This run uses the IHP SG13G2 PDK with a modified .lib file. The gates' delay, capacitance and power values were changed, so the results differ from those of the original IHP SG13G2. The other PDK files (.lef, .gds, wire RC) are unchanged.

===== config.mk =====
export PLATFORM = ihp-sg13g2
export DESIGN_NAME = iccm_port_arbiter_flat
export DESIGN_NICKNAME = d
export VERILOG_FILES = /design/src/rtl/iccm_port_arbiter_if.sv /design/src/rtl/iccm_port_arbiter.sv /design/src/flat_wrapper.sv
export SDC_FILE = /design/constraint.sdc
export NUM_CORES = 1
export LEC_CHECK = 0
export BUFFER_PORTS_ARGS = -buffer_cell sg13g2_buf_1
export CELL_PAD_IN_SITES_DETAIL_PLACEMENT = 1
export CELL_PAD_IN_SITES_GLOBAL_PLACEMENT = 1
export CORE_MARGIN = 17
export CORE_UTILIZATION = 15
export DETAILED_ROUTE_END_ITERATION = 12
export LIB_FILES = /design/modified/sg13g2_stdcell_typ_1p20V_25C.lib
export PLACE_DENSITY_LB_ADDON = 0.1
export SYNTH_ARGS = -nofsm -noshare
export SYNTH_HDL_FRONTEND = slang
export SYNTH_SLANG_ARGS = --single-unit

===== constraint.sdc =====
create_clock -name clk_i -period 0.8 [get_ports clk_i]
set_input_delay 0.08 -clock clk_i [delete_from_list [all_inputs] [get_ports clk_i]]
set_output_delay 0.08 -clock clk_i [all_outputs]
set_load 0.02 [all_outputs]

===== src/rtl/iccm_port_arbiter_if.sv =====
// Bundle of loader, fetch and SRAM-port signals shared by the ICCM port arbiter.
// The slave modport is the arbiter's view; master is the surrounding system's view.
interface iccm_port_arbiter_if #(
   parameter int unsigned AW = 12,
   parameter int unsigned DW = 32
);
   // Loader write path
   logic          ld_req_i;
   logic [AW-1:0] ld_addr_i;
   logic [DW-1:0] ld_wdata_i;
   logic          ld_gnt_o;

   // Fetch read path
   logic          f_req_i;
   logic [AW-1:0] f_addr_i;
   logic          f_gnt_o;
   logic [DW-1:0] f_rdata_o;
   logic          f_rvalid_o;

   // SRAM port
   logic          mem_req_o;
   logic          mem_we_o;
   logic [AW-1:0] mem_addr_o;
   logic [DW-1:0] mem_wdata_o;
   logic [DW-1:0] mem_wmask_o;
   logic [DW-1:0] mem_rdata_i;

   logic [1:0]    owner_o;

   modport slave (
      input  ld_req_i, ld_addr_i, ld_wdata_i, f_req_i, f_addr_i, mem_rdata_i,
      output ld_gnt_o, f_gnt_o, f_rdata_o, f_rvalid_o,
      output mem_req_o, mem_we_o, mem_addr_o, mem_wdata_o, mem_wmask_o, owner_o
   );

   modport master (
      output ld_req_i, ld_addr_i, ld_wdata_i, f_req_i, f_addr_i, mem_rdata_i,
      input  ld_gnt_o, f_gnt_o, f_rdata_o, f_rvalid_o,
      input  mem_req_o, mem_we_o, mem_addr_o, mem_wdata_o, mem_wmask_o, owner_o
   );
endinterface


===== src/rtl/iccm_port_arbiter.sv =====
// Arbitrates the single-port ICCM SRAM between loader writes and fetch reads.
// Loader has priority; a starvation counter forces a fetch grant every STARVE_MAX loader wins.
module iccm_port_arbiter #(
   parameter int unsigned AW         = 12,
   parameter int unsigned DW         = 32,
   parameter int unsigned STARVE_MAX = 4
) (
   input logic                clk_i,
   input logic                rst_ni,
   iccm_port_arbiter_if.slave bus
);
   localparam int unsigned CntW = $clog2(STARVE_MAX + 1);
   localparam logic [CntW-1:0] StarveMax = CntW'(STARVE_MAX);

   typedef enum logic [1:0] {
      StNone = 2'b00,
      StLd   = 2'b01,
      StFe   = 2'b10
   } owner_e;

   owner_e          owner_q, owner_d;
   logic [CntW-1:0] starve_cnt_q, starve_cnt_d;
   logic            rvalid_q, rvalid_d;
   logic            starved;
   logic            ld_gnt;
   logic            f_gnt;

   // Grant decision: loader wins unless fetch has waited out its budget.
   always_comb begin
      starved = bus.f_req_i && (starve_cnt_q == StarveMax);
      ld_gnt  = bus.ld_req_i && !starved;
      f_gnt   = bus.f_req_i && !ld_gnt;
   end

   // Owner FSM and starvation counter next state.
   always_comb begin
      owner_d      = StNone;
      starve_cnt_d = '0;
      rvalid_d     = f_gnt;
      unique case ({ld_gnt, f_gnt})
         2'b10:   owner_d = StLd;
         2'b01:   owner_d = StFe;
         default: owner_d = StNone;
      endcase
      if (ld_gnt && bus.f_req_i) begin
         starve_cnt_d = (starve_cnt_q == StarveMax) ? StarveMax : starve_cnt_q + 1'b1;
      end
   end

   always_ff @(posedge clk_i or negedge rst_ni) begin
      if (!rst_ni) begin
         owner_q      <= StNone;
         starve_cnt_q <= '0;
         rvalid_q     <= 1'b0;
      end else begin
         owner_q      <= owner_d;
         starve_cnt_q <= starve_cnt_d;
         rvalid_q     <= rvalid_d;
      end
   end

   // SRAM port and requester-facing outputs.
   always_comb begin
      bus.ld_gnt_o    = ld_gnt;
      bus.f_gnt_o     = f_gnt;
      bus.mem_req_o   = ld_gnt || f_gnt;
      bus.mem_we_o    = ld_gnt;
      bus.mem_addr_o  = '0;
      bus.mem_wdata_o = '0;
      bus.mem_wmask_o = '0;
      if (ld_gnt) begin
         bus.mem_addr_o  = bus.ld_addr_i;
         bus.mem_wdata_o = bus.ld_wdata_i;
         bus.mem_wmask_o = '1;
      end else if (f_gnt) begin
         bus.mem_addr_o  = bus.f_addr_i;
      end
      bus.f_rvalid_o  = rvalid_q;
      bus.f_rdata_o   = rvalid_q ? bus.mem_rdata_i : '0;
      bus.owner_o     = owner_q;
   end

   a_single_grant: assert property (@(posedge clk_i) disable iff (!rst_ni)
      !(ld_gnt && f_gnt));

   a_cnt_bounded: assert property (@(posedge clk_i) disable iff (!rst_ni)
      starve_cnt_q <= StarveMax);

endmodule


===== src/flat_wrapper.sv =====
// flat-port wrapper written by rule: the top's interface ports become plain ports
module iccm_port_arbiter_flat 
#(
   parameter int unsigned AW         = 12,
   parameter int unsigned DW         = 32,
   parameter int unsigned STARVE_MAX = 4
)
  (clk_i, rst_ni, bus_ld_req_i, bus_ld_addr_i, bus_ld_wdata_i, bus_f_req_i, bus_f_addr_i, bus_mem_rdata_i, bus_ld_gnt_o, bus_f_gnt_o, bus_f_rdata_o, bus_f_rvalid_o, bus_mem_req_o, bus_mem_we_o, bus_mem_addr_o, bus_mem_wdata_o, bus_mem_wmask_o, bus_owner_o);
  iccm_port_arbiter_if #(.AW(AW), .DW(DW)) bus_i ();
  input logic clk_i;
  input logic rst_ni;
  input wire logic [$bits(bus_i.ld_req_i)-1:0] bus_ld_req_i;
  input wire logic [$bits(bus_i.ld_addr_i)-1:0] bus_ld_addr_i;
  input wire logic [$bits(bus_i.ld_wdata_i)-1:0] bus_ld_wdata_i;
  input wire logic [$bits(bus_i.f_req_i)-1:0] bus_f_req_i;
  input wire logic [$bits(bus_i.f_addr_i)-1:0] bus_f_addr_i;
  input wire logic [$bits(bus_i.mem_rdata_i)-1:0] bus_mem_rdata_i;
  output wire logic [$bits(bus_i.ld_gnt_o)-1:0] bus_ld_gnt_o;
  output wire logic [$bits(bus_i.f_gnt_o)-1:0] bus_f_gnt_o;
  output wire logic [$bits(bus_i.f_rdata_o)-1:0] bus_f_rdata_o;
  output wire logic [$bits(bus_i.f_rvalid_o)-1:0] bus_f_rvalid_o;
  output wire logic [$bits(bus_i.mem_req_o)-1:0] bus_mem_req_o;
  output wire logic [$bits(bus_i.mem_we_o)-1:0] bus_mem_we_o;
  output wire logic [$bits(bus_i.mem_addr_o)-1:0] bus_mem_addr_o;
  output wire logic [$bits(bus_i.mem_wdata_o)-1:0] bus_mem_wdata_o;
  output wire logic [$bits(bus_i.mem_wmask_o)-1:0] bus_mem_wmask_o;
  output wire logic [$bits(bus_i.owner_o)-1:0] bus_owner_o;
  assign bus_i.ld_req_i = bus_ld_req_i;
  assign bus_i.ld_addr_i = bus_ld_addr_i;
  assign bus_i.ld_wdata_i = bus_ld_wdata_i;
  assign bus_i.f_req_i = bus_f_req_i;
  assign bus_i.f_addr_i = bus_f_addr_i;
  assign bus_i.mem_rdata_i = bus_mem_rdata_i;
  assign bus_ld_gnt_o = bus_i.ld_gnt_o;
  assign bus_f_gnt_o = bus_i.f_gnt_o;
  assign bus_f_rdata_o = bus_i.f_rdata_o;
  assign bus_f_rvalid_o = bus_i.f_rvalid_o;
  assign bus_mem_req_o = bus_i.mem_req_o;
  assign bus_mem_we_o = bus_i.mem_we_o;
  assign bus_mem_addr_o = bus_i.mem_addr_o;
  assign bus_mem_wdata_o = bus_i.mem_wdata_o;
  assign bus_mem_wmask_o = bus_i.mem_wmask_o;
  assign bus_owner_o = bus_i.owner_o;
  iccm_port_arbiter #(.AW(AW), .DW(DW), .STARVE_MAX(STARVE_MAX)) u_core (.clk_i(clk_i), .rst_ni(rst_ni), .bus(bus_i));
endmodule

===== ihp-sg13g2_excerpts/config.mk =====
# Some lines of ihp-sg13g2/config.mk
# The design's config.mk overrides what is set with ?=.
export DONT_USE_CELLS += \
sg13g2_lgcp_1 \
sg13g2_sighold \
sg13g2_slgcp_1 \
sg13g2_dfrbp_2
export MIN_ROUTING_LAYER    ?= Metal2
export MAX_ROUTING_LAYER    ?= Metal5

===== ihp-sg13g2_excerpts/tech.lef =====
# Some lines of ihp-sg13g2/lef/sg13g2_tech.lef
LAYER Metal2
  TYPE ROUTING ;
  DIRECTION VERTICAL ;
  PITCH 0.48 ;
  WIDTH 0.20 ;
END Metal2
LAYER Metal3
  TYPE ROUTING ;
  DIRECTION HORIZONTAL ;
  PITCH 0.42 ;
  WIDTH 0.20 ;
END Metal3
LAYER Metal4
  TYPE ROUTING ;
  DIRECTION VERTICAL ;
  PITCH 0.48 ;
  WIDTH 0.20 ;
END Metal4
LAYER Metal5
  TYPE ROUTING ;
  DIRECTION HORIZONTAL ;
  PITCH 0.42 ;
  WIDTH 0.20 ;
END Metal5
# Some lines of ihp-sg13g2/lef/sg13g2_stdcell.lef
SITE CoreSite
  CLASS CORE ;
  SIZE 0.48 BY 3.78 ;
END CoreSite

===== ihp-sg13g2_excerpts/setRC.tcl =====
# Some lines of ihp-sg13g2/setRC.tcl
# kohm/um and pF/um, for estimates until the routed wires are extracted.
set_layer_rc -layer Metal2 -resistance 2.53519E-03 -capacitance 1.69121E-04
set_layer_rc -layer Metal3 -resistance 1.54329E-03 -capacitance 1.82832E-04
set_layer_rc -layer Metal4 -resistance 6.31424E-04 -capacitance 1.66454E-04
set_layer_rc -layer Metal5 -resistance 6.84051E-04 -capacitance 8.57431E-05
set_wire_rc -signal -resistance 2.07259E-03 -capacitance 1.73072E-04
set_wire_rc -clock -resistance 2.48603E-03 -capacitance 1.44812E-04

===== ihp-sg13g2_excerpts/modified/cells.lib =====
/* modified .lib (not the original values) */
/* An excerpt, not the whole library; the values are the modified ones that the flow read. Cells:
   for some kinds of gate, the type with the most total area after synthesis of the first run. Some
   cells of the worst setup path after layout of the first run are included. Some of that path's
   arcs have their delay table, with only the index points near the path's slews and loads. Where
   several tables fit an arc's edges, the slowest sets its delay; tables that set no delay on this
   path are left out. The other tables are samples, cut to their first index points. Everything else
   is left out. */
/* /design/modified/sg13g2_stdcell_typ_1p20V_25C.lib (modified) */
library (sg13g2_stdcell_typ_1p20V_25C) {
  delay_model : table_lookup;
  capacitive_load_unit (1,pf);
  leakage_power_unit : "1pW";
  time_unit : "1ns";
  voltage_unit : "1V";
  nom_voltage : 1.2;
  power_lut_template (POWER_7x7ds1) {
    variable_1 : input_transition_time;
    variable_2 : total_output_net_capacitance;
  }
  lu_table_template (TIMING_DELAY_7x7ds1) {
    variable_1 : input_net_transition;
    variable_2 : total_output_net_capacitance;
  }
  power_lut_template (passive_POWER_7x1ds1) {
    variable_1 : input_transition_time;
  }
  cell (sg13g2_a21oi_2) {
    area : 14.5152;
    cell_leakage_power : 235.814;
    pin (Y) {
      direction : "output";
      function : "!((A1*A2)+B1)";
      timing () {
        related_pin : "A1";
        timing_sense : negative_unate;
        timing_type : combinational;
        cell_rise (TIMING_DELAY_7x7ds1) {
          index_1 ("0.0186, 0.0966");
          index_2 ("0.001, 0.0468");
          values ( \
            "0.0375665, 0.157098", \
            "0.0592222, 0.185586" \
          );
        }
      }
    }
    pin (A1) {
      direction : "input";
      capacitance : 0.005348;
      rise_capacitance : 0.00529746;
      fall_capacitance : 0.00539852;
    }
    pin (A2) {
      direction : "input";
      capacitance : 0.00559386;
      rise_capacitance : 0.00567765;
      fall_capacitance : 0.00551006;
    }
    pin (B1) {
      direction : "input";
      capacitance : 0.0051889;
      rise_capacitance : 0.00531912;
      fall_capacitance : 0.00505868;
    }
  }
  cell (sg13g2_and2_1) {
    area : 9.072;
    cell_leakage_power : 176.141;
    pin (X) {
      direction : "output";
      function : "(A*B)";
      timing () {
        related_pin : "A";
        timing_sense : positive_unate;
        timing_type : combinational;
        cell_rise (TIMING_DELAY_7x7ds1) {
          index_1 ("0.0186, 0.0966");
          index_2 ("0.001, 0.0234, 0.039");
          values ( \
            "0.0464082, 0.0945574, 0.125149", \
            "0.068941, 0.117772, 0.14831" \
          );
        }
      }
      internal_power () {
        related_pin : "B";
        rise_power (POWER_7x7ds1) {
          index_1 ("0.0186, 0.0966, 0.174");
          index_2 ("0.001, 0.0234, 0.039");
          values ( \
            "0.00929715, 0.00977599, 0.00977879", \
            "0.00900383, 0.00943248, 0.00954709", \
            "0.00895039, 0.00930771, 0.00934907" \
          );
        }
      }
    }
    pin (A) {
      direction : "input";
      capacitance : 0.00363586;
      rise_capacitance : 0.00363845;
      fall_capacitance : 0.00363326;
    }
    pin (B) {
      direction : "input";
      capacitance : 0.00362665;
      rise_capacitance : 0.00370298;
      fall_capacitance : 0.00355032;
    }
  }
  cell (sg13g2_buf_1) {
    area : 7.2576;
    cell_leakage_power : 137.896;
    pin (X) {
      direction : "output";
      function : "A";
      internal_power () {
        related_pin : "A";
        rise_power (POWER_7x7ds1) {
          index_1 ("0.0186, 0.0966, 0.174");
          index_2 ("0.001, 0.0234");
          values ( \
            "0.00422867, 0.00453207", \
            "0.00402786, 0.00427654", \
            "0.00405597, 0.0042384" \
          );
        }
      }
    }
    pin (A) {
      direction : "input";
      capacitance : 0.00312348;
      rise_capacitance : 0.00316397;
      fall_capacitance : 0.00308299;
    }
  }
  cell (sg13g2_buf_2) {
    area : 9.072;
    pin (X) {
      direction : "output";
      function : "A";
      timing () {
        related_pin : "A";
        timing_sense : positive_unate;
        timing_type : combinational;
        cell_fall (TIMING_DELAY_7x7ds1) {
          index_1 ("0.0186, 0.0966");
          index_2 ("0.001, 0.0468");
          values ( \
            "0.0604372, 0.121342", \
            "0.0963554, 0.158548" \
          );
        }
      }
    }
    pin (A) {
      direction : "input";
      capacitance : 0.00361458;
      rise_capacitance : 0.00367494;
      fall_capacitance : 0.00355422;
    }
  }
  cell (sg13g2_buf_8) {
    area : 23.5872;
    pin (X) {
      direction : "output";
      function : "A";
      timing () {
        related_pin : "A";
        timing_sense : positive_unate;
        timing_type : combinational;
        cell_rise (TIMING_DELAY_7x7ds1) {
          index_1 ("0.0966, 0.174, 0.3294");
          index_2 ("0.001, 0.1872, 0.312");
          values ( \
            "0.0927417, 0.166018, 0.209299", \
            "0.117093, 0.192313, 0.235501", \
            "0.152306, 0.231944, 0.274782" \
          );
        }
      }
    }
    pin (A) {
      direction : "input";
      capacitance : 0.0118208;
      rise_capacitance : 0.0120182;
      fall_capacitance : 0.0116234;
    }
  }
  cell (sg13g2_dfrbpq_1) {
    area : 48.9888;
    cell_leakage_power : 1015.93;
    pin (Q) {
      direction : "output";
      function : "IQ";
      timing () {
        related_pin : "CLK";
        timing_sense : non_unate;
        timing_type : rising_edge;
        cell_fall (TIMING_DELAY_7x7ds1) {
          index_1 ("0.0186, 0.0966");
          index_2 ("0.001, 0.0234");
          values ( \
            "0.123428, 0.167294", \
            "0.153515, 0.197482" \
          );
        }
      }
    }
    pin (CLK) {
      direction : "input";
      capacitance : 0.00276968;
      rise_capacitance : 0.00296935;
      fall_capacitance : 0.00253673;
      internal_power () {
        rise_power (passive_POWER_7x1ds1) {
          index_1 ("0.0186, 0.0966, 0.174");
          values ( \
            "0.0107154, 0.0103407, 0.0103663" \
          );
        }
      }
    }
    pin (D) {
      direction : "input";
      capacitance : 0.00141962;
      rise_capacitance : 0.00140953;
      fall_capacitance : 0.00142972;
    }
    pin (RESET_B) {
      direction : "input";
      capacitance : 0.00508666;
      rise_capacitance : 0.00509659;
      fall_capacitance : 0.00507838;
    }
    ff (IQ,IQN) {
      clear : "RESET_B'";
      clocked_on : "CLK";
      next_state : "D";
    }
  }
  cell (sg13g2_inv_1) {
    area : 5.4432;
    cell_leakage_power : 122.856;
    pin (Y) {
      direction : "output";
      function : "!(A)";
      timing () {
        related_pin : "A";
        timing_sense : negative_unate;
        timing_type : combinational;
        cell_rise (TIMING_DELAY_7x7ds1) {
          index_1 ("0.0186, 0.0966");
          index_2 ("0.001, 0.0234, 0.039");
          values ( \
            "0.0146009, 0.0602768, 0.0909773", \
            "0.0282817, 0.0904391, 0.122363" \
          );
        }
      }
    }
    pin (A) {
      direction : "input";
      capacitance : 0.00401443;
      rise_capacitance : 0.00408688;
      fall_capacitance : 0.00394199;
    }
  }
  cell (sg13g2_mux2_1) {
    area : 18.144;
    cell_leakage_power : 248.802;
    pin (X) {
      direction : "output";
      function : "(!S*A0)+(S*A1)";
      timing () {
        related_pin : "S";
        timing_sense : negative_unate;
        timing_type : combinational;
        when : "(A0 * !A1)";
        cell_fall (TIMING_DELAY_7x7ds1) {
          index_1 ("0.0186, 0.0966");
          index_2 ("0.001, 0.0234");
          values ( \
            "0.133063, 0.196497", \
            "0.165112, 0.228477" \
          );
        }
      }
    }
    pin (A0) {
      direction : "input";
      capacitance : 0.00350349;
      rise_capacitance : 0.00355699;
      fall_capacitance : 0.00344998;
    }
    pin (A1) {
      direction : "input";
      capacitance : 0.00363461;
      rise_capacitance : 0.00368789;
      fall_capacitance : 0.00358132;
    }
    pin (S) {
      direction : "input";
      capacitance : 0.00636339;
      rise_capacitance : 0.0064217;
      fall_capacitance : 0.00630508;
    }
  }
  cell (sg13g2_nand2_1) {
    area : 7.2576;
    cell_leakage_power : 110.494;
    pin (Y) {
      direction : "output";
      function : "!(A*B)";
      timing () {
        related_pin : "A";
        timing_sense : negative_unate;
        timing_type : combinational;
        cell_rise (TIMING_DELAY_7x7ds1) {
          index_1 ("0.0186, 0.0966, 0.174");
          index_2 ("0.001, 0.0234, 0.039");
          values ( \
            "0.0184016, 0.0703568, 0.105378", \
            "0.0354015, 0.104906, 0.141176", \
            "0.0438852, 0.132279, 0.172882" \
          );
        }
      }
    }
    pin (A) {
      direction : "input";
      capacitance : 0.0040403;
      rise_capacitance : 0.0040987;
      fall_capacitance : 0.00398191;
    }
    pin (B) {
      direction : "input";
      capacitance : 0.00416937;
      rise_capacitance : 0.00433444;
      fall_capacitance : 0.00400428;
    }
  }
  cell (sg13g2_nor2b_1) {
    area : 9.072;
    cell_leakage_power : 280.055;
    pin (Y) {
      direction : "output";
      function : "!(A+!B_N)";
    }
    pin (A) {
      direction : "input";
      capacitance : 0.00292348;
      rise_capacitance : 0.00299738;
      fall_capacitance : 0.00284958;
    }
    pin (B_N) {
      direction : "input";
      capacitance : 0.00226593;
      rise_capacitance : 0.00229613;
      fall_capacitance : 0.00223574;
    }
  }
  cell (sg13g2_nor2b_2) {
    area : 12.7008;
    pin (Y) {
      direction : "output";
      function : "!(A+!B_N)";
      timing () {
        related_pin : "B_N";
        timing_sense : positive_unate;
        timing_type : combinational;
        cell_fall (TIMING_DELAY_7x7ds1) {
          index_1 ("0.0186, 0.0966");
          index_2 ("0.001, 0.0468");
          values ( \
            "0.0413293, 0.0765684", \
            "0.0630356, 0.098894" \
          );
        }
      }
    }
    pin (A) {
      direction : "input";
      capacitance : 0.00567165;
      rise_capacitance : 0.00582798;
      fall_capacitance : 0.00551533;
    }
    pin (B_N) {
      direction : "input";
      capacitance : 0.00268047;
      rise_capacitance : 0.00272502;
      fall_capacitance : 0.00263592;
    }
  }
  cell (sg13g2_or2_1) {
    area : 9.072;
    cell_leakage_power : 148.215;
    pin (X) {
      direction : "output";
      function : "(A+B)";
      timing () {
        related_pin : "A";
        timing_sense : positive_unate;
        timing_type : combinational;
        cell_rise (TIMING_DELAY_7x7ds1) {
          index_1 ("0.0186, 0.0966");
          index_2 ("0.001, 0.0234");
          values ( \
            "0.0417114, 0.0905323", \
            "0.0692125, 0.118421" \
          );
        }
      }
    }
    pin (A) {
      direction : "input";
      capacitance : 0.00323406;
      rise_capacitance : 0.00322168;
      fall_capacitance : 0.00324643;
    }
    pin (B) {
      direction : "input";
      capacitance : 0.00300923;
      rise_capacitance : 0.00307714;
      fall_capacitance : 0.0029413;
    }
  }
  cell (sg13g2_xnor2_1) {
    area : 14.5152;
    cell_leakage_power : 212.296;
    pin (Y) {
      direction : "output";
      function : "!(A^B)";
      timing () {
        related_pin : "A";
        timing_sense : non_unate;
        timing_type : combinational;
        cell_rise (TIMING_DELAY_7x7ds1) {
          index_1 ("0.0186, 0.0966, 0.174");
          index_2 ("0.001, 0.0234");
          values ( \
            "0.0310058, 0.106257", \
            "0.0467045, 0.124592", \
            "0.0564569, 0.140429" \
          );
        }
      }
    }
    pin (A) {
      direction : "input";
      capacitance : 0.00528448;
      rise_capacitance : 0.00531568;
      fall_capacitance : 0.00525328;
    }
    pin (B) {
      direction : "input";
      capacitance : 0.00478301;
      rise_capacitance : 0.00480303;
      fall_capacitance : 0.00476299;
    }
  }
}

# results with the modified .lib
## Use of the excerpt's cells after synthesis of the first run

Cells by type:

| cell | number | area (sq um) |
|---|---|---|
| and2_1 | 77 | 698.5 |
| buf_1 | 38 | 275.8 |
| dfrbpq_1 | 5 | 244.9 |
| mux2_1 | 13 | 235.9 |
| buf_8 | 2 | 47.2 |
| nor2b_1 | 2 | 18.1 |
| a21oi_2 | 1 | 14.5 |
| nand2_1 | 2 | 14.5 |
| xnor2_1 | 1 | 14.5 |
| nor2b_2 | 1 | 12.7 |
| or2_1 | 1 | 9.1 |
| inv_1 | 1 | 5.4 |
| other types (2) | 5 | 150.6 |
| all cells | 149 | 1,741.8 |

## Slew, load and delay along the final worst setup path of the first run

With extracted wires. A load is pins plus wire; the timer also models wire resistance, so a delay can differ from the table's value at that load.

| start of the path | value |
|---|---|
| path type | reg2out |
| launch clock arrival | 0.1586 ns |

Arcs:

| cell | timing arc | edges | wire delay to the input (ns) | input transition (ns) | output load (pF) | cell delay (ns) |
|---|---|---|---|---|---|---|
| dfrbpq_1 | CLK -> Q | rise -> fall | 0.0000 | 0.0306 | 0.0079 | 0.1416 |
| nor2b_2 | B_N -> Y | fall -> fall | 0.0001 | 0.0266 | 0.0073 | 0.0484 |
| a21oi_2 | A1 -> Y | fall -> rise | 0.0001 | 0.0170 | 0.0316 | 0.1167 |
| buf_8 | A -> X | rise -> rise | 0.0004 | 0.1328 | 0.0801 | 0.1351 |
| buf_16 | A -> X | rise -> rise | 0.0014 | 0.0542 | 0.0570 | 0.0832 |
| mux2_1 | S -> X | rise -> fall | 0.0011 | 0.0285 | 0.0080 | 0.1569 |
| buf_2 | A -> X | fall -> fall | 0.0001 | 0.0458 | 0.0237 | 0.1032 |

| end of the path | value |
|---|---|
| arrival time | 0.9471 ns |
| required time | 0.7200 ns |
| path slack | -0.2271 ns |

# results with the modified .lib
==> results of run 1 <==
how the worst max path moves through the flow:
stage,end,cells after the start,slack [ns],start
final,bus_mem_addr_o[4],6,-0.23,u_core.starve_cnt_q[2]
after global routing,bus_mem_addr_o[10],6,-0.28,u_core.starve_cnt_q[2]
after CTS,bus_mem_addr_o[3],6,-0.24,u_core.starve_cnt_q[2]
after detailed placement,bus_mem_wdata_o[12],7,-0.10,bus_f_req_i
after global placement,bus_mem_addr_o[6],7,-0.07,bus_f_req_i
after floorplan,u_core.bus.owner_o[1],5,0.06,u_core.starve_cnt_q[2]
worst max-delay path: stages (launching register included):
cell and delay, ns:
dfrbpq_1 0.14, nor2b_2 0.05, a21oi_2 0.12, buf_8 0.14, buf_16 0.08, mux2_1 0.16, buf_2 0.10
Yosys cell counts, drive strengths merged:
cell type / count
a21oi: 1
and2: 77
buf: 43
dfrbpq: 5
inv: 1
mux2: 13
nand2: 2
nor2: 2
nor2b: 3
or2: 1
xnor2: 1
layout make-up:
cell class                      instances  area share (%)
Clock buffer                            4           0.964
Inverter                                1           0.103
Multi-Input combinational cell        100            20.5
Sequential cell                         5            4.72
Timing Repair Buffer                  250            73.7
per-stage QoR:
stage | hold WS (ns) | worst slack, ns | setup TNS [ns] | instances | util, %
finish | 0.151 | -0.227 | -12.12 | 360 | 46.5
global route | 0.160 | -0.281 | -16.15 | 360 | 46.5
CTS | 0.149 | -0.237 | -12.16 | 351 | 39.3
detailed placement | 0.308 | -0.101 | -2.94 | 342 | 28.1
global placement | 0.308 | -0.0675 | -1.90 | 342 | 28.1
floorplan | 0.150 | 0.0618 | 0 | 149 | -
logic make-up (layout without fill, tap and decap cells):
family	after synthesis	in the layout	synth area share [%]
AOI/OAI and AO/OA	1	1	0.833
DFF	5	5	14.1
xor gates and xnor gates	1	1	0.833
muxes	13	13	13.5
buffers and inverters	44	255	26.7
and+or+nand+nor	85	85	44.1
report_power, final:
group	total, mW	switching, mW	internal (mW)
clock network	0.184	0.0720	0.111
registers	0.343	0.00464	0.339
logic	1.14	0.526	0.611
total	1.66	0.603	1.06
placed cells by master, fill, tap and decap left out, types with 2 or more instances in the layout:
master	synthesis	layout
nor2_1	2	2
nor2b_2	1	2
buf_1	38	117
mux2_1	13	13
buf_2	0	43
nand2_1	2	2
and2_2	0	25
dfrbpq_2	0	2
buf_8	2	65
dfrbpq_1	5	3
and2_1	77	52
buf_4	0	5
buf_16	3	24
state kept, by name, summed over array words and instances, names as in the netlist:
register,flops
u_core.starve_cnt_q,3
u_core.bus.owner_o,2
metal layers:
layer	GRT usage [%]	vias to the layer above	wire, µm
Metal1	-	849	-
Metal2	17.9	710	6600
Metal3	9.08	2	4170
Metal4	0	0	6
Metal5	0	-	0
timing repair:
item                       in CTS  in global routing
setup buffers                   5                 11
setup endpoints to repair     103                103
pin swaps                      13                  9
resized for setup             159                 83
==> results.json, run 1 <==
{
  "status": "complete, but fails checks",
  "violations": "setup timing",
  "grt_pass1_vias": 1682,
  "die_area_um2": 20100,
  "netlist_top_cells_area": "and2_1, buf_1, dfrbpq_1, mux2_1, buf_16",
  "dp_hpwl_mm": 8.59,
  "clock_skew_ns": 0.00167,
  "avgSynthCellArea_um2": 11.7,
  "cts-root-buf": "buf_4",
  "critical_path_class": "flop to output port",
  "start_util_pct": 15.4,
  "clockBufferDepth": 2,
  "yosysTopAreaCell": "and2_1",
  "taps": 0,
  "crit_fanout": 6,
  "die_w_um": 142,
  "cp-start-kind": "flop",
  "tritoncts": "done",
  "cts_sinks": 5,
  "synth_cells": 149,
  "seq_area_frac_synth_pct": 14.1,
  "num_vias": 1561,
  "hold-path-cell-count": 4,
  "finalCritPeriodShare_pct": 128,
  "p_total_mw": 1.66,
  "dr.pass1.iters": 4,
  "gpl.final_weighted_congestion": 0.610,
  "finalInstanceArea_um2": 5270,
  "post_drt_via_cell_ratio": 4.34,
  "holdPathEnd": "u_core.starve_cnt_q[1]",
  "drive_above_1_share_pct": 46.4,
  "wirelength_mm": 10.8,
  "end_kind": "output port",
  "numPortBuffers": 206,
  "grt_max_degree": 9,
  "clock_latency_ns": 0.16,
  "p_leak_nw": 633,
  "fmax_mhz": 974,
  "die_h_um": 142,
  "yosysWarnings": 1,
  "holdBufCountCts": 0,
  "detail_route.wl_per_cell_um": 29.9,
  "grt_usage_pct": 6.47,
  "crit_required_ns": 0.72,
  "ys_seq_elements": 5,
  "synth_nets": 241,
  "syn-cell-area_um2": 1740,
  "drc": 0,
  "cp_data_arrival_time_ns": 0.95,
  "rsz0062_at_grt": "true",
  "hold_start": "bus_ld_req_i",
  "r2r_start": "u_core.starve_cnt_q[2]",
  "finalSetupViolCount": 79,
  "h-tree-depth": 1,
  "core_area_um2": 11300,
  "timing.rr.end": "u_core.starve_cnt_q[0]",
  "num_rows": 28,
  "cts_made_buffers": 3,
  "clk_pin_slew_ns": 0.03,
  "slew_viol_final": 0,
  "yosysUniqueCellTypes": 14,
  "hp-class": "primary input to flop",
  "max-cap-violations": 0,
  "area_growth_pct": 203,
  "tightest_slew_ns": 0.152,
  "ioPinCount": 207,
  "multiInputGateArea_um2": 1080,
  "relSlewSlack_pct": 93.9,
  "layout.nets": 453,
  "overflow": 0,
  "grt_pass1_wl_mm": 14.1,
  "regArea_um2": 249,
  "vdd_drop_max_uv": 3900,
  "drv_fanout": 0,
  "rr_worst_depth": 5,
  "dpl_cell_area_um2": 3180,
  "synth_top_area_share_pct": 40.1,
  "fillers": 806,
  "drt_iter0_drc": 42,
  "antenna_cells": 0,
  "antenna_found_initial": 0,
  "setup_slack_ns": -0.227,
  "hold_viol_final": 0,
  "r2r_slack_ns": 0.12,
  "period_needed_ns": 1.03,
  "ant_nets": 0,
  "cellPowerDensity_nw_per_um2": 316
}
No activity file was read; power rests on OpenSTA's default activity.
==> run 2: changes to the inputs <==
--- a/config.mk
+++ b/config.mk
@@ -10,6 +10,7 @@
 export CELL_PAD_IN_SITES_GLOBAL_PLACEMENT = 1
 export CORE_MARGIN = 17
 export CORE_UTILIZATION = 15
+export CTS_BUF_LIST = sg13g2_buf_8
 export DETAILED_ROUTE_END_ITERATION = 12
 export LIB_FILES = /design/modified/sg13g2_stdcell_typ_1p20V_25C.lib
 export PLACE_DENSITY_LB_ADDON = 0.1
# results with the modified .lib
==> run 2 against run 1 <==
  * The flow still finishes with violations (setup timing)
  * Hold slack improved by 0.039 ns
  * Routed wire length shrank 1.2%
  * Design area down 2.2%
  * Register-to-register slack is essentially flat
  * Critical endpoint unchanged
  * Largest cell class unchanged
  * Largest power group unchanged
==> results.json, run 2 (synthesis results as in run 1) <==
{
  "status": "complete, but fails checks",
  "violations": "setup timing",
  "clock_latency_ns": 0.12,
  "final_common_cell": "buf_1",
  "cts_sinks": 5,
  "numPortBuffers": 206,
  "dp_hpwl_mm": 8.59,
  "antenna_cells": 0,
  "fmax_mhz": 1010,
  "critical_path_class": "flop to output port",
  "die_w_um": 142,
  "cp_top_family": "buffers and inverters",
  "cp_data_arrival_time_ns": 0.91,
  "crit_required_ns": 0.72,
  "p_leak_nw": 636,
  "overflow": 0,
  "finalInstanceArea_um2": 5150,
  "tightest_slew_ns": 0.152,
  "preCtsSetupSlack_ns": -0.101,
  "slew_viol_final": 0,
  "cts_made_buffers": 3,
  "post_drt_via_cell_ratio": 4.29,
  "num_vias": 1535,
  "drive_above_1_share_pct": 39.4,
  "relSlewSlack_pct": 93.9,
  "cts-root-buf": "buf_8",
  "finalSetupViolCount": 77,
  "worst-path-stages": 6,
  "timing.rr.end": "u_core.starve_cnt_q[0]",
  "num_rows": 28,
  "post-place-cells": 342,
  "cp-start-kind": "flop",
  "clk_pin_slew_ns": 0.02,
  "end_kind": "output port",
  "crit_buf_inv": 3,
  "p_total_mw": 1.76,
  "utilization_pct": 45.5,
  "critical-path-slowest-cell": "mux2_1",
  "drt-metal2-wl_mm": 6.51,
  "grt_max_degree": 9,
  "crit_chain": "nor2b_2, a21oi_2, buf_8, buf_16, mux2_1, buf_2",
  "core_area_um2": 11300,
  "fillers": 821,
  "start_util_pct": 15.4,
  "drc": 0,
  "slowest_delay_ns": 0.16,
  "h-tree-depth": 1,
  "ioPinCount": 207,
  "largest_reg_flops": 3,
  "r2r_start": "u_core.starve_cnt_q[2]",
  "final_cell_mix": "buf_1, buf_8, and2_1",
  "wl_metal4_um": 6,
  "detail_route.wl_per_cell_um": 29.8,
  "setup_tns_ns": -8.85,
  "period_needed_ns": 0.986,
  "clock_skew_ns": 0.00155,
  "regMostFlops": "u_core.starve_cnt_q",
  "antenna_found_initial": 0,
  "hp-class": "primary input to flop",
  "drt_iter0_drc": 47,
  "finalCritPeriodShare_pct": 123,
  "tritoncts": "done",
  "startpoint": "u_core.starve_cnt_q[2]",
  "holdBufCountCts": 0,
  "setup_slack_ns": -0.186,
  "max-cap-violations": 0,
  "dr_wl_metal3_mm": 4.13,
  "dpl_cell_area_um2": 3180,
  "clockBufferDepth": 2,
  "ant_nets": 0,
  "r2r_slack_ns": 0.13,
  "cellPowerDensity_nw_per_um2": 341,
  "timing.hold.ws_ns": 0.190,
  "crit_fanout": 6,
  "rr_worst_depth": 5,
  "die_h_um": 142,
  "grt_pass1_wl_mm": 14.0,
  "crit_end": "bus_mem_addr_o[4]",
  "layout.nets": 451,
  "wirelength_mm": 10.7,
  "vdd_drop_max_uv": 3870,
  "hold_viol_final": 0,
  "die_area_um2": 20100,
  "rsz0062_at_grt": "true",
  "gpl.final_weighted_congestion": 0.610,
  "dr.pass1.iters": 4,
  "grt_pass1_vias": 1670,
  "grt_usage_pct": 6.42,
  "taps": 0,
  "final_cells": 358,
  "drv_fanout": 0,
  "area_growth_pct": 196
}
run 2: changes by cell type in the layout (fill, tap and decap cells not counted), sizes merged:
cell,change
buf,-3
inv,+1
run 2: repair_timing:
item                                    in CTS  in global routing
setup buffers                                5                  8
resized for setup                          153                 56
endpoints found under the setup margin      76                103
pin swaps                                   13                  8
run 2: final cells by class:
type                       instances  area [µm²]  share of cell area (%)
sequential                         5         249                    4.82
inverter                           1        5.44                   0.106
multi-input combinational        100        1080                    20.9
clock inverter                     1        5.44                   0.106
clock buffer                       3        70.8                    1.37
timing repair buffer             248        3740                    72.7
run 2: routing by layer:
metal / vias up / track usage [%] / share of wire, %
Metal5: - / 0 / 0
Metal4: 0 / 0 / 0.056
Metal3: 2 / 9.10 / 39
Metal2: 689 / 17.6 / 61
Metal1: 844 / - / -
run 2: worst min path at each step:
stage | cells after the start | slack, ns | from | end
2_1_floorplan | 2 | 0.15 | bus_ld_req_i | u_core.starve_cnt_q[1]
3_3_place_gp | 3 | 0.31 | u_core.starve_cnt_q[0] | u_core.starve_cnt_q[0]
3_5_place_dp | 3 | 0.31 | u_core.starve_cnt_q[0] | u_core.starve_cnt_q[0]
4_1_cts | 4 | 0.19 | bus_ld_req_i | u_core.starve_cnt_q[1]
5_1_grt | 4 | 0.20 | bus_ld_req_i | u_core.starve_cnt_q[1]
6_report | 4 | 0.19 | bus_ld_req_i | u_core.starve_cnt_q[1]
run 2: power breakdown:
part           switching, mW  total (mW)  internal, mW
clock network         0.0995       0.307         0.207
registers            0.00467       0.344         0.339
logic                  0.518        1.11         0.589
total                  0.623        1.76          1.13
run 2: tightest hold or removal path: stages:
cell,delay (ns)
buf_1,0.06
buf_1,0.08
nand2_1,0.05
nor2_1,0.02
==> run 3: changes to the inputs <==
==> constraint.sdc (replaced) <==
create_clock -name clk_i -period 0.8 [get_ports clk_i]
set_input_delay 0.12 -clock clk_i [delete_from_list [all_inputs] [get_ports clk_i]]
set_output_delay 0.12 -clock clk_i [all_outputs]
set_load 0.02 [all_outputs]
# results with the modified .lib
==> run 3 against run 2 <==
  * The flow still finishes with violations (setup timing)
  * Critical path depth rose by 1
  * Cell count did not move
  * Clock skew barely moved
  * Die area did not move
  * Highest routed layer is now Metal3
  * Total power fell by 6.2%
  * Maximum frequency fell by 5.6%
  * Critical endpoint is now bus_mem_wdata_o[26]
  * Routed wire length fell by 6.8%
  * Non-clock buffer count did not move
==> results.json, run 3 (synthesis results as in run 1) <==
{
  "status": "complete, but fails checks",
  "violations": "setup timing",
  "tritoncts": "done",
  "rr_worst_depth": 6,
  "antenna_found_initial": 0,
  "critical_path_class": "flop to output port",
  "clockPowerShare_pct": 18.1,
  "ant_nets": 0,
  "holdPathEnd": "u_core.starve_cnt_q[1]",
  "numPortBuffers": 206,
  "hold_viol_final": 0,
  "clockBufferDepth": 2,
  "r2r_slack_ns": 0.01,
  "layout.nets": 451,
  "final_cell_mix": "buf_1, and2_1, buf_2, buf_8, buf_16",
  "wirelength_mm": 9.93,
  "p_leak_nw": 659,
  "crit_chain": "nor2b_2, a21oi_2, buf_8, buf_16, buf_16, and2_1, buf_8",
  "grt_usage_pct": 6.03,
  "p_total_mw": 1.65,
  "hp-class": "primary input to flop",
  "power_frac_comb_pct": 61.0,
  "period_needed_ns": 1.05,
  "cts-root-buf": "buf_8",
  "ioPinCount": 207,
  "drt_iter0_drc": 35,
  "clock_skew_ns": 0.00108,
  "hold-path-cell-count": 4,
  "clk_pin_slew_ns": 0.02,
  "overflow": 0,
  "r2r_start": "u_core.starve_cnt_q[2]",
  "die_area_um2": 20100,
  "cp_top_family": "buffers and inverters",
  "num_vias": 1484,
  "dp_hpwl_mm": 8.56,
  "start_util_pct": 15.4,
  "tightest_slew_ns": 0.167,
  "detail_route.wl_per_cell_um": 27.7,
  "setup_tns_ns": -14.35,
  "grt_max_degree": 9,
  "relSlewSlack_pct": 93.3,
  "slew_viol_final": 0,
  "multiInputGateArea_um2": 1050,
  "drive_above_1_share_pct": 40.5,
  "holdBufCountCts": 0,
  "area_growth_pct": 173,
  "hold_start": "bus_ld_req_i",
  "drv_fanout": 0,
  "crit_fanout": 8,
  "switchingPower_mw": 0.586,
  "critical-path-slowest-cell": "a21oi_2",
  "dr.pass1.iters": 2,
  "setup_slack_ns": -0.245,
  "finalSetupViolCount": 79,
  "regArea_um2": 249,
  "taps": 0,
  "vdd_drop_max_uv": 4980,
  "core_area_um2": 11300,
  "die_h_um": 142,
  "rsz0062_at_grt": "true",
  "switching_share_pct": 35.5,
  "num_rows": 28,
  "post_drt_via_cell_ratio": 4.15,
  "grt_pass1_vias": 1527,
  "end_kind": "output port",
  "clock_latency_ns": 0.12,
  "largest_reg_flops": 3,
  "max-cap-violations": 0,
  "cellPowerDensity_nw_per_um2": 347,
  "regMostFlops": "u_core.starve_cnt_q",
  "cp-start-kind": "flop",
  "cp_data_arrival_time_ns": 0.93,
  "cts_sinks": 5,
  "h-tree-depth": 1,
  "slowest_delay_ns": 0.15,
  "timing.rr.end": "u_core.starve_cnt_q[0]",
  "crit_buf_inv": 4,
  "crit_required_ns": 0.68,
  "p_int_mw": 1.06,
  "p_seq_share_pct": 20.8,
  "drc": 0,
  "fillers": 840,
  "grt_pass1_wl_mm": 13.1,
  "gpl.final_weighted_congestion": 0.595,
  "antenna_cells": 0,
  "fmax_mhz": 957,
  "cts_made_buffers": 3,
  "die_w_um": 142,
  "final_common_cell": "buf_1",
  "finalCritPeriodShare_pct": 131
}
==> run 3: metrics by stage <==
step           instances  setup WS, ns  instance area [µm²]  hold WS, ns  utilization (%)
2_1_floorplan        149        0.0268                 1740        0.190                -
3_3_place_gp         342        -0.162                 3150        0.319             27.8
3_5_place_dp         342        -0.180                 3150        0.311             27.8
4_1_cts              350        -0.256                 4200        0.220             37.1
5_1_grt              358        -0.304                 4750        0.242             42.0
6_report             358        -0.245                 4750        0.222             42.0
==> run 3: area by class of cell <==
| type | count | area share [%] |
|---|---|---|
| inverters | 1 | 0.115 |
| clock inverters | 1 | 0.115 |
| repair buffers | 248 | 71.0 |
| flip-flops and latches | 5 | 5.23 |
| clock buffers | 3 | 1.49 |
| multi-input cells | 100 | 22.1 |
==> run 3: layer usage <==
layer | track usage, % | wire (µm)
Metal3 | 8.06 | 3780
Metal5 | 0 | 0
Metal4 | 0 | 0
Metal2 | 17.2 | 6150
==> run 3: worst max path at each step <==
stage / start / endpoint / slack [ns] / depth (start not counted)
2_1_floorplan: u_core.starve_cnt_q[2] / bus_mem_we_o / 0.03 / 5
3_3_place_gp: bus_f_req_i / bus_mem_addr_o[5] / -0.16 / 7
3_5_place_dp: bus_f_req_i / bus_mem_wdata_o[8] / -0.18 / 7
4_1_cts: u_core.starve_cnt_q[2] / bus_mem_addr_o[6] / -0.26 / 6
5_1_grt: u_core.starve_cnt_q[2] / bus_mem_wdata_o[26] / -0.30 / 7
6_report: u_core.starve_cnt_q[2] / bus_mem_wdata_o[26] / -0.25 / 7
==> run 3: power groups by stage <==
stage	logic [mW]	clock network [mW]	registers, mW
finish	1.01	0.299	0.343
detailed placement	0.675	0	0.344
CTS	0.894	0.304	0.343
global route	1.07	0.318	0.344
global placement	0.677	0	0.344
floorplan	0.416	0	0.347
==> run 3: what timing repair did <==
item | CTS | global route
gates resized for setup | 141 | 58
setup endpoints to repair | 103 | 102
pin swaps | 7 | 2
setup buffers | 4 | 8
==> run 3: worst register-to-register path: stages (launching register included) <==
cell,delay (ns)
dfrbpq_2,0.14
nor2b_2,0.05
a21oi_2,0.15
buf_8,0.13
buf_1,0.09
buf_8,0.08
and2_1,0.05
